## src/rtl/stage_execute_pkg.sv

```systemverilog
// ============================================================================
// Module  : stage_execute_pkg
// Brief   : Opcode bit indices, hazard predicates and FSM encodings shared by
//           the execute stage and its ALU.
// Revision: 1.0
// ============================================================================
`default_nettype none

package stage_execute_pkg;

    localparam int OP_PTR_INC = 0;
    localparam int OP_PTR_DEC = 1;
    localparam int OP_INC     = 2;
    localparam int OP_DEC     = 3;
    localparam int OP_OUT     = 4;
    localparam int OP_IN      = 5;
    localparam int OP_JZ      = 6;
    localparam int OP_JNZ     = 7;
    localparam int OPCODE_MSB = 7;

    typedef enum logic [1:0] {
        RUN     = 2'd0,
        IN_WAIT = 2'd1,
        IN_CAP  = 2'd2
    } ex_state_e;

    // Ops that change the cell value once they reach writeback.
    function automatic logic is_writer(input logic [OPCODE_MSB:0] op);
        return op[OP_INC] | op[OP_DEC] | op[OP_IN];
    endfunction

    // Ops whose result depends on the current cell value.
    function automatic logic is_reader(input logic [OPCODE_MSB:0] op);
        return op[OP_INC] | op[OP_DEC] | op[OP_OUT];
    endfunction

endpackage

`default_nettype wire

```

## src/rtl/stage_execute_alu.sv

```systemverilog
// ============================================================================
// Module  : stage_execute_alu
// Brief   : Combinational result datapath: d, one-hot op, captured input byte.
// Revision: 1.0
// ============================================================================
`default_nettype none

module stage_execute_alu
    import stage_execute_pkg::*;
#(
    parameter int D_WIDTH = 8
) (
    input  logic [D_WIDTH-1:0]  d,
    input  logic [OPCODE_MSB:0] op,
    input  logic [7:0]          cd,
    output logic [D_WIDTH-1:0]  result
);

    logic [D_WIDTH-1:0] cd_fit;

    // The input byte is zero-extended or truncated to the cell width.
    assign cd_fit = D_WIDTH'(cd);

    always_comb begin
        result = d;
        if (op[OP_INC]) begin
            result = d + D_WIDTH'(1);
        end else if (op[OP_DEC]) begin
            result = d - D_WIDTH'(1);
        end else if (op[OP_IN]) begin
            result = cd_fit;
        end
    end

endmodule

`default_nettype wire

```

## src/rtl/stage_execute.sv

```systemverilog
// ============================================================================
// Module  : stage_execute
// Brief   : Execute stage feeding writeback; IN handshake and RAW hazard
//           handling. Define STAGE_EXECUTE_FORWARD_EN to bypass instead of stall.
// Revision: 1.0
// ============================================================================
`default_nettype none

module stage_execute
    import stage_execute_pkg::*;
#(
    parameter int A_WIDTH = 12,
    parameter int D_WIDTH = 8
) (
    input  logic                clk,
    input  logic                reset,
    input  logic [D_WIDTH-1:0]  d_in,
    input  logic [OPCODE_MSB:0] operation_in,
    output logic                ack,
    input  logic                ack_in,
    output logic [OPCODE_MSB:0] operation,
    output logic [D_WIDTH-1:0]  a,
    input  logic [7:0]          cd,
    input  logic                crda,
    output logic                cre
);

    ex_state_e           state_q, state_d;
    logic                cre_q, cre_d;
    logic [OPCODE_MSB:0] operation_q, operation_d;
    logic [D_WIDTH-1:0]  a_q, a_d;
    logic [7:0]          hold_q, hold_d;
    logic [D_WIDTH-1:0]  alu_d;
    logic [D_WIDTH-1:0]  result;
    logic [7:0]          in_byte;
    logic                in_op;
    logic                in_blocked;
    logic                stall;
    logic [A_WIDTH-1:0]  unused_a_width;

    assign unused_a_width = '0;
    assign in_op          = operation_in[OP_IN];
    assign in_blocked     = in_op && (state_q != IN_CAP);

    // The byte on cd is only valid while the strobe is out; afterwards use the copy.
    assign in_byte = cre_q ? cd : hold_q;
    assign hold_d  = in_byte;

`ifdef STAGE_EXECUTE_FORWARD_EN
    logic [D_WIDTH-1:0] fwd_q, fwd_d;

    assign stall = in_blocked;
    assign alu_d = is_writer(operation_q) ? fwd_q : d_in;
    assign fwd_d = (ack_in && !stall) ? result : fwd_q;

    always_ff @(posedge clk or negedge reset) begin
        if (!reset) begin
            fwd_q <= '0;
        end else begin
            fwd_q <= fwd_d;
        end
    end
`else
    logic hazard;

    // One bubble lets writeback commit so d_in is current on the retry.
    assign hazard = is_writer(operation_q) && is_reader(operation_in);
    assign stall  = hazard || in_blocked;
    assign alu_d  = d_in;
`endif

    stage_execute_alu #(
        .D_WIDTH (D_WIDTH)
    ) u_alu (
        .d      (alu_d),
        .op     (operation_in),
        .cd     (in_byte),
        .result (result)
    );

    always_comb begin
        operation_d = operation_q;
        a_d         = a_q;
        if (ack_in) begin
            if (stall) begin
                operation_d = '0;
            end else begin
                operation_d = operation_in;
                a_d         = result;
            end
        end
    end

    always_comb begin
        state_d = state_q;
        cre_d   = 1'b0;
        case (state_q)
            RUN: begin
                if (in_op) begin
                    if (crda) begin
                        cre_d   = 1'b1;
                        state_d = IN_CAP;
                    end else begin
                        state_d = IN_WAIT;
                    end
                end
            end
            IN_WAIT: begin
                if (crda) begin
                    cre_d   = 1'b1;
                    state_d = IN_CAP;
                end
            end
            IN_CAP: begin
                if (ack_in) begin
                    state_d = RUN;
                end
            end
            default: state_d = RUN;
        endcase
    end

    always_ff @(posedge clk or negedge reset) begin
        if (!reset) begin
            state_q     <= RUN;
            cre_q       <= 1'b0;
            operation_q <= '0;
            a_q         <= '0;
            hold_q      <= '0;
        end else begin
            state_q     <= state_d;
            cre_q       <= cre_d;
            operation_q <= operation_d;
            a_q         <= a_d;
            hold_q      <= hold_d;
        end
    end

    assign ack       = ack_in && !stall;
    assign operation = operation_q;
    assign a         = a_q;
    assign cre       = cre_q;

endmodule

`default_nettype wire

```

## config.mk

```make
export PLATFORM = asap7
export DESIGN_NAME = stage_execute
export DESIGN_NICKNAME = d
export VERILOG_FILES = /design/src/rtl/stage_execute_pkg.sv /design/src/rtl/stage_execute_alu.sv /design/src/rtl/stage_execute.sv
export SDC_FILE = /design/constraint.sdc
export NUM_CORES = 1
export LEC_CHECK = 0
export CAP_MARGIN = 20
export CORE_MARGIN = 1
export CORE_UTILIZATION = 50
export CORNER = BC
export CTS_CLUSTER_SIZE = 30
export DETAILED_ROUTE_END_ITERATION = 8
export DONT_BUFFER_PORTS = 1
export PLACE_DENSITY = 0.7
export SLEW_MARGIN = 20
export SYNTH_ARGS = -nofsm -noshare
export SYNTH_HDL_FRONTEND = slang
export SYNTH_SLANG_ARGS = --single-unit
```

## constraint.sdc

```tcl
# times in ps, capacitances in fF
create_clock -name clk -period 589 [get_ports clk]
set_clock_uncertainty 15 [all_clocks]
set_input_delay 117.8 -clock clk [delete_from_list [all_inputs] [get_ports clk]]
set_output_delay 117.8 -clock clk [all_outputs]
set_load 5 [all_outputs]
```

Word level (Yosys, flattened, before mapping)
Cells that the tools add are included.

Register bits after elaboration: 27. Latch bits: 0. RAM bits: 0. Bits in read-only memories: 0. Input bits: 28. Output and inout bits: 18. Word-level logic and storage cells: 39. Memories: 0.

Add/sub/neg operators: 2. Multiply operators: 0. Div/mod/pow operators: 0. Order comparisons: 0. Eq/ne operators: 6. Shift operators: 0. Multiplexer cells: 13. Bitwise operators: 5. Reduce and logical (&&, ||, !) cells: 8.

Operators by type and width (number): $mux 8 (5); $add 8x1->8 const B (1); $mux 2 (4); $ne 2x2->1 const B (4); $sub 8x1->8 const B (1); $pmux 2 s3 (1); $or 1x1->1 (4); $logic_and 1x1->1 (3); $reduce_and 3->1 (1); $eq 2x1->1 const B (1); $eq 2x2->1 const B (1); $logic_not 2->1 (1); $mux 1 (2); $pmux 1 s2 (1); $reduce_and 2->1 (1); $logic_not 1->1 (1); $logic_or 1x1->1 (1); $not 1->1 (1).

Longest topological paths before layout
Gate-level depths: netlist of run 1.

Depth in word-level cells: 6. Depth in mapped cells: 8. Gate-level depth less buffers: 5.

Hierarchy
Synthesis of run 1 repeated with hierarchy kept, for this count alone.

Cell total of the unflattened synthesis: 181. Area total of the unflattened synthesis: 24.830 um^2.

By module, submodules not included: stage_execute (times used 1, cells an instance 104, area an instance 17.219 um^2, seq. area each 10.235 um^2); stage_execute_alu (times used 1, cells an instance 77, area an instance 7.611 um^2, seq. area each 0.000 um^2).

Least setup slack after synthesis of run 1
Ideal clock, no wire load.

Path kind: in2out. Start: input port operation_in[5]. End: output port ack. Data arrival time: 223.9 ps. Data required time: 456.2 ps. Setup slack: 232.3 ps. Stages on the path: 6. Path buffers: 3. Path through: BUFx3 INVx1 AO21x1 AND3x1 BUFx3 BUFx3.

Longest elaborated chain between the ends: 4.

Ends and longest elaborated chain: from (decl) (line stage_execute.sv:18) `input logic [OPCODE_MSB:0] operation_in,`; $logic_and 1x1->1 (line stage_execute.sv:43) `assign in_blocked = in_op && (state_q != IN_CAP);`; $logic_or 1x1->1 (line stage_execute.sv:68) `assign stall = hazard || in_blocked;`; $logic_not 1->1 (line stage_execute.sv:139) `assign ack = ack_in && !stall;`; $logic_and 1x1->1 (line stage_execute.sv:139); to (decl) (line stage_execute.sv:19) `output logic ack,`.

No other way between the ends.

Worst setup path in the final report of run 1
Start: input port operation_in[2]. End: output port ack.

Longest elaborated chain between the ends: 6.

Ends and longest elaborated chain: $or 1x1->1 (2 in a row) (line stage_execute_pkg.sv:34) `return op[OP_INC] | op[OP_DEC] | op[OP_OUT];`; $logic_and 1x1->1 (line stage_execute.sv:67) `assign hazard = is_writer(operation_q) && is_reader(operation_in);`; $logic_or 1x1->1 (line stage_execute.sv:68); $logic_not 1->1 (line stage_execute.sv:139); $logic_and 1x1->1 (line stage_execute.sv:139).

No other way between the ends.

==> metrics.md, run 1 <==
| Metric | Value |
|---|---|
| Status | `complete, no violations` |
| Post-synthesis sequential area ratio | `0.421` |
| Setup TNS | `0 ps` |
| TritonCTS clock tree | `built` |
| Critical path startpoint | `operation_in[2]` |
| Routed WL per cell | `1.87 um` |
| Initial Util | `0.521` |
| Final GP Congestion | `0.522` |
| Type of element launching the critical path | `input pin` |
| Core area | `46.7 sq um` |
| Final setup fails | `0` |
| Max Fclk | `2550 MHz` |
| Ratio of cells with drive above 1 in the final layout | `0.206` |
| Synthesized instance count | `171` |
| Tmin final | `392 ps` |
| DP HPWL | `355 um` |
| Largest area contributor in the netlist | `DFFASRHQNx1` |
| Antenna diodes | `0` |
| Die X | `8.97 um` |
| # fillers | `257` |
| Skew-Pair Late Insertion Delay | `39 ps` |
| Synthesis-to-layout area growth | `7.02%` |
| Die height | `8.97 um` |
| RSZ-0062 raised after global routing | `false` |
| Synth cell types | `37` |
| Final period util | `0.666` |
| H-tree Lvls | `1` |
| PwrDens | `7770 nW/um^2` |
| CP Class | `in -> out` |
| Number of clock sinks | `27` |
| Synth async-reset ratio | `1.00` |
| Gr usage total | `0.0722` |
| Max_slew headroom | `0.432` |
| Largest net degree at the start of global routing | `28` |
| Mapped Area | `24.3 sq um` |
| CTS buffer count | `3` |
| FF-to-FF Start | `operation[2]$_DFFE_PN0P_` |
| Wl on M2 | `155 um` |
| Post-synth top area share | `0.421` |
| Warning count from the yosys run | `1` |
| Max FO, Critical Path | `25` |
| M3 WL | `206 um` |
| DRC viols | `0` |
| Die ar. | `80.5 sq um` |
| Most frequent cell after synthesis | `DFFASRHQNx1` |
| Hold_sp | `hold_q[2]$_DFF_PN0_` |
| First-pass GRT wire length | `726 um` |
| Req. time, crit path | `456 ps` |
| Main synth FF type | `DFFASRHQNx1` |
| Post-CTS Resized | `0` |
| Drt total wl | `446 um` |
| FP Rows | `25` |
| Post-synth top cells | `DFFASRHQNx1, INVx1, NAND2x1, OA21x2, AO21x1` |
| Leakage | `11.0 nW` |
| Total of max-cap violations | `0` |
| Grt ovf | `0` |
| Final Total Pwr | `0.202 mW` |
| Port bufs | `0` |
| Fin. max-slew vios | `0` |
| Clock buffer depth | `2` |
| Hold Fails Final Rpt | `0` |
| #FFs+latches synth | `27` |
| CP Data Arrival Time | `259 ps` |
| Hold buffers post-CTS | `0` |
| Slew @ Worst Pin | `182 ps` |
| Vias in the first global route | `1497` |
| WHS | `21.7 ps` |
| Initial DRC Count | `39` |
| Post-DRT Antenna Nets | `0` |
| Io pins | `46` |
| Clock transition at path regs | `35 ps` |
| Vias per inst | `6.54` |
| Setup bufs post-CTS | `0` |
| Vias | `1562` |
| CTS Root Cell | `BUFx2` |
| CP Capture Type | `primary output` |
| Final Net Count | `218` |
| M4 WL post-DR | `49 um` |
| Worst hold-check path type | `reg -> reg` |
| Synth top area cells | `DFFASRHQNx1, NAND2x1, OA21x2, INVx1, OAI21x1` |
| Pre-antenna DRT Iters | `2` |
| Avg Inst Size Synth | `0.142 sq um` |
| Worst VDD drop | `1.21 mV` |
[cell type report]
| class | instances | area [sq um] | area share |
|---|---|---|---|
| Inverter | 26 | 1.15 | 0.0443 |
| Clock buffer | 3 | 0.219 | 0.00840 |
| Multi-Input combinational cell | 105 | 11.7 | 0.449 |
| Tap cell | 50 | 1.46 | 0.0560 |
| Clock inverter | 1 | 0.0875 | 0.00336 |
| Tie cell | 27 | 1.18 | 0.0454 |
| Sequential cell | 27 | 10.2 | 0.393 |
[layout by cell type, fill, tap and decap left out, drive strengths merged, types with 2 or more instances in the layout]
cell type,netlist,final
INV,26,27
OA21,11,11
OA22,2,2
OAI21,8,8
AO221,3,3
AO22,7,7
AND3,3,3
OR4,2,2
AOI211,4,4
XNOR2,4,4
TIEHI,1,27
AND4,2,2
NAND2,15,15
NOR2,9,9
AND2,7,7
AO21,11,11
DFFASRHQN,27,27
BUF,12,3
OR3,4,4
XOR2,3,3
AOI21,2,2
[state kept, by name (all words and copies together), names as in the netlist]
| name | flops |
|---|---|
| cre | 1 |
| hold_q | 8 |
| state_q | 2 |
| a | 8 |
| operation | 8 |
[critical path: stages]
cell and delay [ps]:
INVx1 20, AO33x2 27, AND3x1 89
[logic make-up after synthesis]
group | synth area share
compound gates | 0.269
xor+xnor | 0.0468
buf+inv | 0.0965
flops | 0.421
other cells | 0.00180
simple gates | 0.165
[worst paths after layout]
| check | endpoint | slack (ps) | depth (start not counted) |
|---|---|---|---|
| worst max register to register | a[4]$_DFFE_PN0P_ | 335 | 4 |
| worst min-delay path | hold_q[2]$_DFF_PN0_ | 22 | 1 |
| max in group asynchronous | a[5]$_DFFE_PN0P_ | 503 | 0 |
| worst max-delay path | ack | 197 | 3 |
| worst min register to register | hold_q[2]$_DFF_PN0_ | 22 | 1 |
| min in group asynchronous | a[7]$_DFFE_PN0P_ | 41 | 0 |
[per-layer routing]
layer | vias up | global-route usage | part of all wire
M7 | - | 0 | 0
M6 | 0 | 0 | 0
M5 | 0 | 0.0308 | 0.076
M4 | 31 | 0.0283 | 0.11
M3 | 96 | 0.145 | 0.46
M2 | 854 | 0.149 | 0.35
M1 | 581 | - | -
[power breakdown]
| group | switching (mW) | total [mW] | internal (mW) | leakage (nW) |
|---|---|---|---|---|
| Clock | 0.0222 | 0.0305 | 0.00827 | 0.196 |
| Combinational | 0.0479 | 0.0776 | 0.0297 | 7.66 |
| Sequential | 0.0105 | 0.0942 | 0.0837 | 3.10 |
[through the flow]
stage	instance area, sq um	instances	util	worst slack, ps
after global placement	25.7	235	0.551	201
after CTS	26.0	239	0.558	198
after global routing	26.0	239	0.558	187
final	26.0	239	0.558	197
after floorplan	25.5	197	-	232
after detailed placement	25.7	235	0.551	198
Note: power is estimated with default switching activity, not from simulation.
==> run 2: changes to the inputs <==
Settings changed: ABC_AREA set to 1.
Clock period 589 ps to 400 ps, I/O delays scaled along.
==> metrics.md, run 2 <==
| Metric | Value |
|---|---|
| Initial Util | `0.512` |
| Clock transition at path regs | `34 ps` |
| Final GP Congestion | `0.509` |
| M3 WL | `189 um` |
| Type of element launching the critical path | `flip-flop` |
| Max_slew headroom | `0.734` |
| Slowest stage delay, CP | `55 ps` |
| Vias | `1626` |
| Synthesized instance count | `187` |
| Warning count from the yosys run | `1` |
| Die height | `9.13 um` |
| Number of clock sinks | `27` |
| H-tree Lvls | `1` |
| Status | `complete, no violations` |
| Clock buffer depth | `2` |
| # fillers | `292` |
| CTS buffer count | `3` |
| Synth cell types | `26` |
| Final Net Count | `241` |
| Core area | `49.7 sq um` |
| Post-synth top area share | `0.403` |
| Largest area contributor in the netlist | `DFFASRHQNx1` |
| Synth async-reset ratio | `1.00` |
| DP HPWL | `354 um` |
| Crit-path cells | `NAND2x1 > AOI21x1 > NAND2x2 > INVx2` |
| Final period util | `0.743` |
| Skew-Pair Late Insertion Delay | `38 ps` |
| Hold buffers post-CTS | `0` |
| Synthesis-to-layout area growth | `9.24%` |
| RSZ-0062 raised after global routing | `false` |
| Io pins | `46` |
| Final setup fails | `0` |
| Fin. max-slew vios | `0` |
| Max FO, Critical Path | `15` |
| Flop2flop setup slack | `175 ps` |
| Main synth FF type | `DFFASRHQNx1` |
| Mapped Area | `25.4 sq um` |
| Synth top area cells | `DFFASRHQNx1, AOI21x1, AO21x1, NAND2x1, INVx1` |
| M4 WL post-DR | `48 um` |
| FP Rows | `26` |
| Post-synthesis sequential area ratio | `0.403` |
| DRC viols | `0` |
| CP Class | `reg -> out` |
| TritonCTS clock tree | `built` |
| First-pass GRT wire length | `706 um` |
| Post-CTS Resized | `0` |
| Placed Area | `27.3 sq um` |
| Commonest non-fill, non-tap cell in the layout | `INVx1` |
| Vias in the first global route | `1509` |
| Largest net degree at the start of global routing | `28` |
| Multi-input logic area | `12.8 sq um` |
| Die X | `9.13 um` |
| Most frequent cell after synthesis | `INVx1` |
| Req. time, crit path | `305 ps` |
| Worst VDD drop | `2.10 mV` |
| Die ar. | `83.3 sq um` |
| CP Data Arrival Time | `202 ps` |
| Setup TNS | `0 ps` |
| Vias per inst | `6.16` |
| Port bufs | `0` |
| Ratio of cells with drive above 1 in the final layout | `0.160` |
| CP Capture Type | `primary output` |
| Worst hold-check path type | `in -> async` |
| Total of max-cap violations | `0` |
| Drt total wl | `437 um` |
| Max Fclk | `3360 MHz` |
| Wl on M2 | `168 um` |
| PwrDens | `11600 nW/um^2` |
| Antenna diodes | `0` |
| Post-synth top cells | `INVx1, DFFASRHQNx1, AO21x1, NAND2x1, AOI21x1` |
| CP max stage cell | `DFFASRHQNx1` |
| Slew @ Worst Pin | `85.0 ps` |
| Gr usage total | `0.0642` |
| Reg area | `10.2 sq um` |
| CTS Root Cell | `BUFx2` |
| Setup bufs post-CTS | `0` |
| Avg Inst Size Synth | `0.136 sq um` |
| Initial DRC Count | `32` |
| Tmin final | `297 ps` |
| #FFs+latches synth | `27` |
| Post-DRT Antenna Nets | `0` |
| Pre-antenna DRT Iters | `2` |
| Leakage | `12.1 nW` |
| Hold Fails Final Rpt | `0` |
| Routed WL per cell | `1.66 um` |
| Most frequent cells in the layout | `INVx1, DFFASRHQNx1, TIEHIx1, NAND2x1, AO21x1` |
| Post-route cell area | `27.8 sq um` |
| Grt ovf | `0` |
-- run 2: power breakdown --
part / switching [mW] / internal [mW] / leakage [nW]
sequential: 0.0135 / 0.123 / 3.10
clock: 0.0309 / 0.0274 / 0.359
combinational: 0.0857 / 0.0403 / 8.68
total: 0.130 / 0.191 / 12.1
-- run 2: cell families (layout without fill, tap and decap cells) --
group	Yosys count	count (layout)	synth area share
compound gates	62	62	0.270
flops	27	27	0.403
buf+inv	40	39	0.0918
xor+xnor	4	4	0.0252
other cells	1	27	0.00172
simple gates	53	53	0.208
-- run 2: path summary, 6_finish.rpt --
check / startpoint / to / cells after the start
setup / recovery: state_q[0]$_DFFE_PN0P_ / ack / 4
hold / removal: reset / hold_q[5]$_DFF_PN0_ / 0
setup reg to reg: state_q[0]$_DFFE_PN0P_ / a[6]$_DFFE_PN0P_ / 7
hold reg to reg: hold_q[3]$_DFF_PN0_ / hold_q[3]$_DFF_PN0_ / 1
max in group asynchronous: reset / state_q[1]$_DFFE_PN0P_ / 0
min in group clk: ack_in / operation[3]$_DFFE_PN0P_ / 1
-- run 2: layout make-up --
| type | instances | share of cell area |
|---|---|---|
| inverters | 35 | 0.0567 |
| flip-flops and latches | 27 | 0.369 |
| multi-input cells | 119 | 0.461 |
| clock buffers | 4 | 0.0163 |
| well taps | 52 | 0.0546 |
| tie cells | 27 | 0.0425 |
-- run 2: through the flow --
stage | std cells | hold slack [ps] | power [mW] | util | setup slack (ps)
after floorplan | 213 | 20.7 | 0.262 | - | 140
after global placement | 260 | 21.9 | 0.266 | 0.550 | 114
after detailed placement | 260 | 22.3 | 0.267 | 0.550 | 111
after CTS | 264 | 3.73 | 0.323 | 0.559 | 104
after global routing | 264 | 1.59 | 0.332 | 0.559 | 96.0
final | 264 | 3.84 | 0.321 | 0.559 | 103
-- run 2: worst max-delay path: cells and delay by family, from the launching register on --
| family | cells | cell delay, ps |
|---|---|---|
| compound gates | 1 | 22 |
| buf+inv | 1 | 26 |
| simple gates | 2 | 55 |
| flops | 1 | 55 |
-- run 2: layer usage --
layer,track usage,up-vias,share of wire
M2,0.150,852,0.38
M5,0.0280,0,0.071
M4,0.0230,37,0.11
M3,0.115,106,0.43
M1,-,631,-
M7,0,-,0
M6,0,0,0
==> run 3: changes to the inputs <==
Clock period 400 ps to 280 ps, I/O delays scaled along.
==> metrics.md, run 3 (synthesis results as in run 2) <==
| Metric | Value |
|---|---|
| Status | `complete, no violations` |
| Pre-antenna DRT Iters | `3` |
| TritonCTS clock tree | `built` |
| Setup TNS | `0 ps` |
| Port bufs | `0` |
| Routed WL per cell | `1.71 um` |
| Number of clock sinks | `27` |
| Io pins | `46` |
| Final Net Count | `250` |
| # fillers | `272` |
| Max FO, Critical Path | `8` |
| Total of max-cap violations | `0` |
| Commonest non-fill, non-tap cell in the layout | `INVx1` |
| Crit-path cells | `NAND2x1 > AOI21x1 > NAND2x2 > INVx2` |
| Most frequent cells in the layout | `INVx1, DFFASRHQNx1, TIEHIx1, NAND2x1, AO21x1` |
| H-tree Lvls | `1` |
| Final period util | `0.889` |
| CTS buffer count | `3` |
| DP HPWL | `360 um` |
| Type of element launching the critical path | `flip-flop` |
| Clock buffer depth | `2` |
| Initial Util | `0.512` |
| Multi-input logic area | `12.8 sq um` |
| Synthesis-to-layout area growth | `11.9%` |
| Post-DRT Antenna Nets | `0` |
| Slowest stage delay, CP | `55 ps` |
| FP Rows | `26` |
| CTS Root Cell | `BUFx2` |
| PwrDens | `16400 nW/um^2` |
| Tmin final | `249 ps` |
| Slew @ Worst Pin | `86.9 ps` |
| Req. time, crit path | `209 ps` |
| DRC viols | `0` |
| Die height | `9.13 um` |
| Max Fclk | `4020 MHz` |
| Initial DRC Count | `25` |
| Vias per inst | `6.21` |
| Worst hold-check path type | `in -> reg` |
| CP Class | `reg -> out` |
| Skew-Pair Late Insertion Delay | `38 ps` |
| Reg area | `10.2 sq um` |
| Die X | `9.13 um` |
| Final setup fails | `0` |
| Setup bufs post-CTS | `0` |
| Vias | `1694` |
| Vias in the first global route | `1577` |
| Antenna diodes | `0` |
| Fin. max-slew vios | `0` |
| Die ar. | `83.3 sq um` |
| Max_slew headroom | `0.729` |
| Ratio of cells with drive above 1 in the final layout | `0.195` |
| CP Data Arrival Time | `178 ps` |
| Gr usage total | `0.0689` |
| Hold Fails Final Rpt | `0` |
| Grt ovf | `0` |
| Final GP Congestion | `0.497` |
| RSZ-0062 raised after global routing | `false` |
| Drt total wl | `466 um` |
| CP Capture Type | `primary output` |
| Largest net degree at the start of global routing | `28` |
| Core area | `49.7 sq um` |
| First-pass GRT wire length | `754 um` |
| Clock transition at path regs | `35 ps` |
| Worst VDD drop | `3.24 mV` |
| WHS | `2.14 ps` |
| CP max stage cell | `DFFASRHQNx1` |
| Leakage | `12.6 nW` |
run 3: per-layer routing:
metal | up-vias | GRT usage | wire length [um]
M7 | - | 0 | 0
M6 | 0 | 0 | 0
M5 | 0 | 0.0265 | 28
M4 | 34 | 0.0254 | 52
M3 | 104 | 0.128 | 212
M2 | 907 | 0.159 | 172
M1 | 649 | - | -
run 3: cell type report:
class | instances | area share
multi-input cells | 119 | 0.450
inverters | 35 | 0.0554
repair buffers | 9 | 0.0241
clock buffers | 4 | 0.0159
tie cells | 27 | 0.0415
well taps | 52 | 0.0533
flip-flops and latches | 27 | 0.360
run 3: timing repair:
action / 4_1_cts / 5_1_grt
hold buffers: 4 / 3
gates resized for setup: 0 / 0
endpoints found under the setup margin: 0 / 0
endpoints found under the hold margin: 31 / 3
run 3: stage by stage:
| stage | utilization | area [sq um] | instances | total power, mW | setup slack (ps) |
|---|---|---|---|---|---|
| after CTS | 0.568 | 28.2 | 270 | 0.469 | 29.5 |
| after global routing | 0.573 | 28.4 | 273 | 0.482 | 23.8 |
| final | 0.573 | 28.4 | 273 | 0.467 | 30.9 |
| after floorplan | - | 26.6 | 213 | 0.374 | 67.6 |
| after global placement | 0.553 | 27.5 | 262 | 0.382 | 62.0 |
| after detailed placement | 0.553 | 27.5 | 262 | 0.383 | 59.4 |
run 3: report_power, final:
group	total, mW	switching, mW	internal [mW]
sequential	0.193	0.0171	0.176
combinational	0.190	0.129	0.0607
clock	0.0836	0.0444	0.0392
run 3: worst max-delay path, delay by kind of cell (launching register included):
family | cells | cell delay (ps)
AOI/OAI and AO/OA | 1 | 21
DFF | 1 | 55
and+or+nand+nor | 2 | 41
buffers and inverters | 1 | 20
run 3: final timing paths:
| kind | start | endpoint | slack [ps] | depth (start not counted) |
|---|---|---|---|---|
| worst max-delay path | state_q[0]$_DFFE_PN0P_ | ack | 31 | 4 |
| worst min-delay path | cd[4] | hold_q[4]$_DFF_PN0_ | 2 | 1 |
| worst max register to register | state_q[0]$_DFFE_PN0P_ | a[5]$_DFFE_PN0P_ | 75 | 7 |
| worst min register to register | hold_q[3]$_DFF_PN0_ | hold_q[3]$_DFF_PN0_ | 22 | 1 |
| max in group asynchronous | reset | hold_q[7]$_DFF_PN0_ | 218 | 1 |
| min in group asynchronous | reset | a[2]$_DFFE_PN0P_ | 12 | 1 |
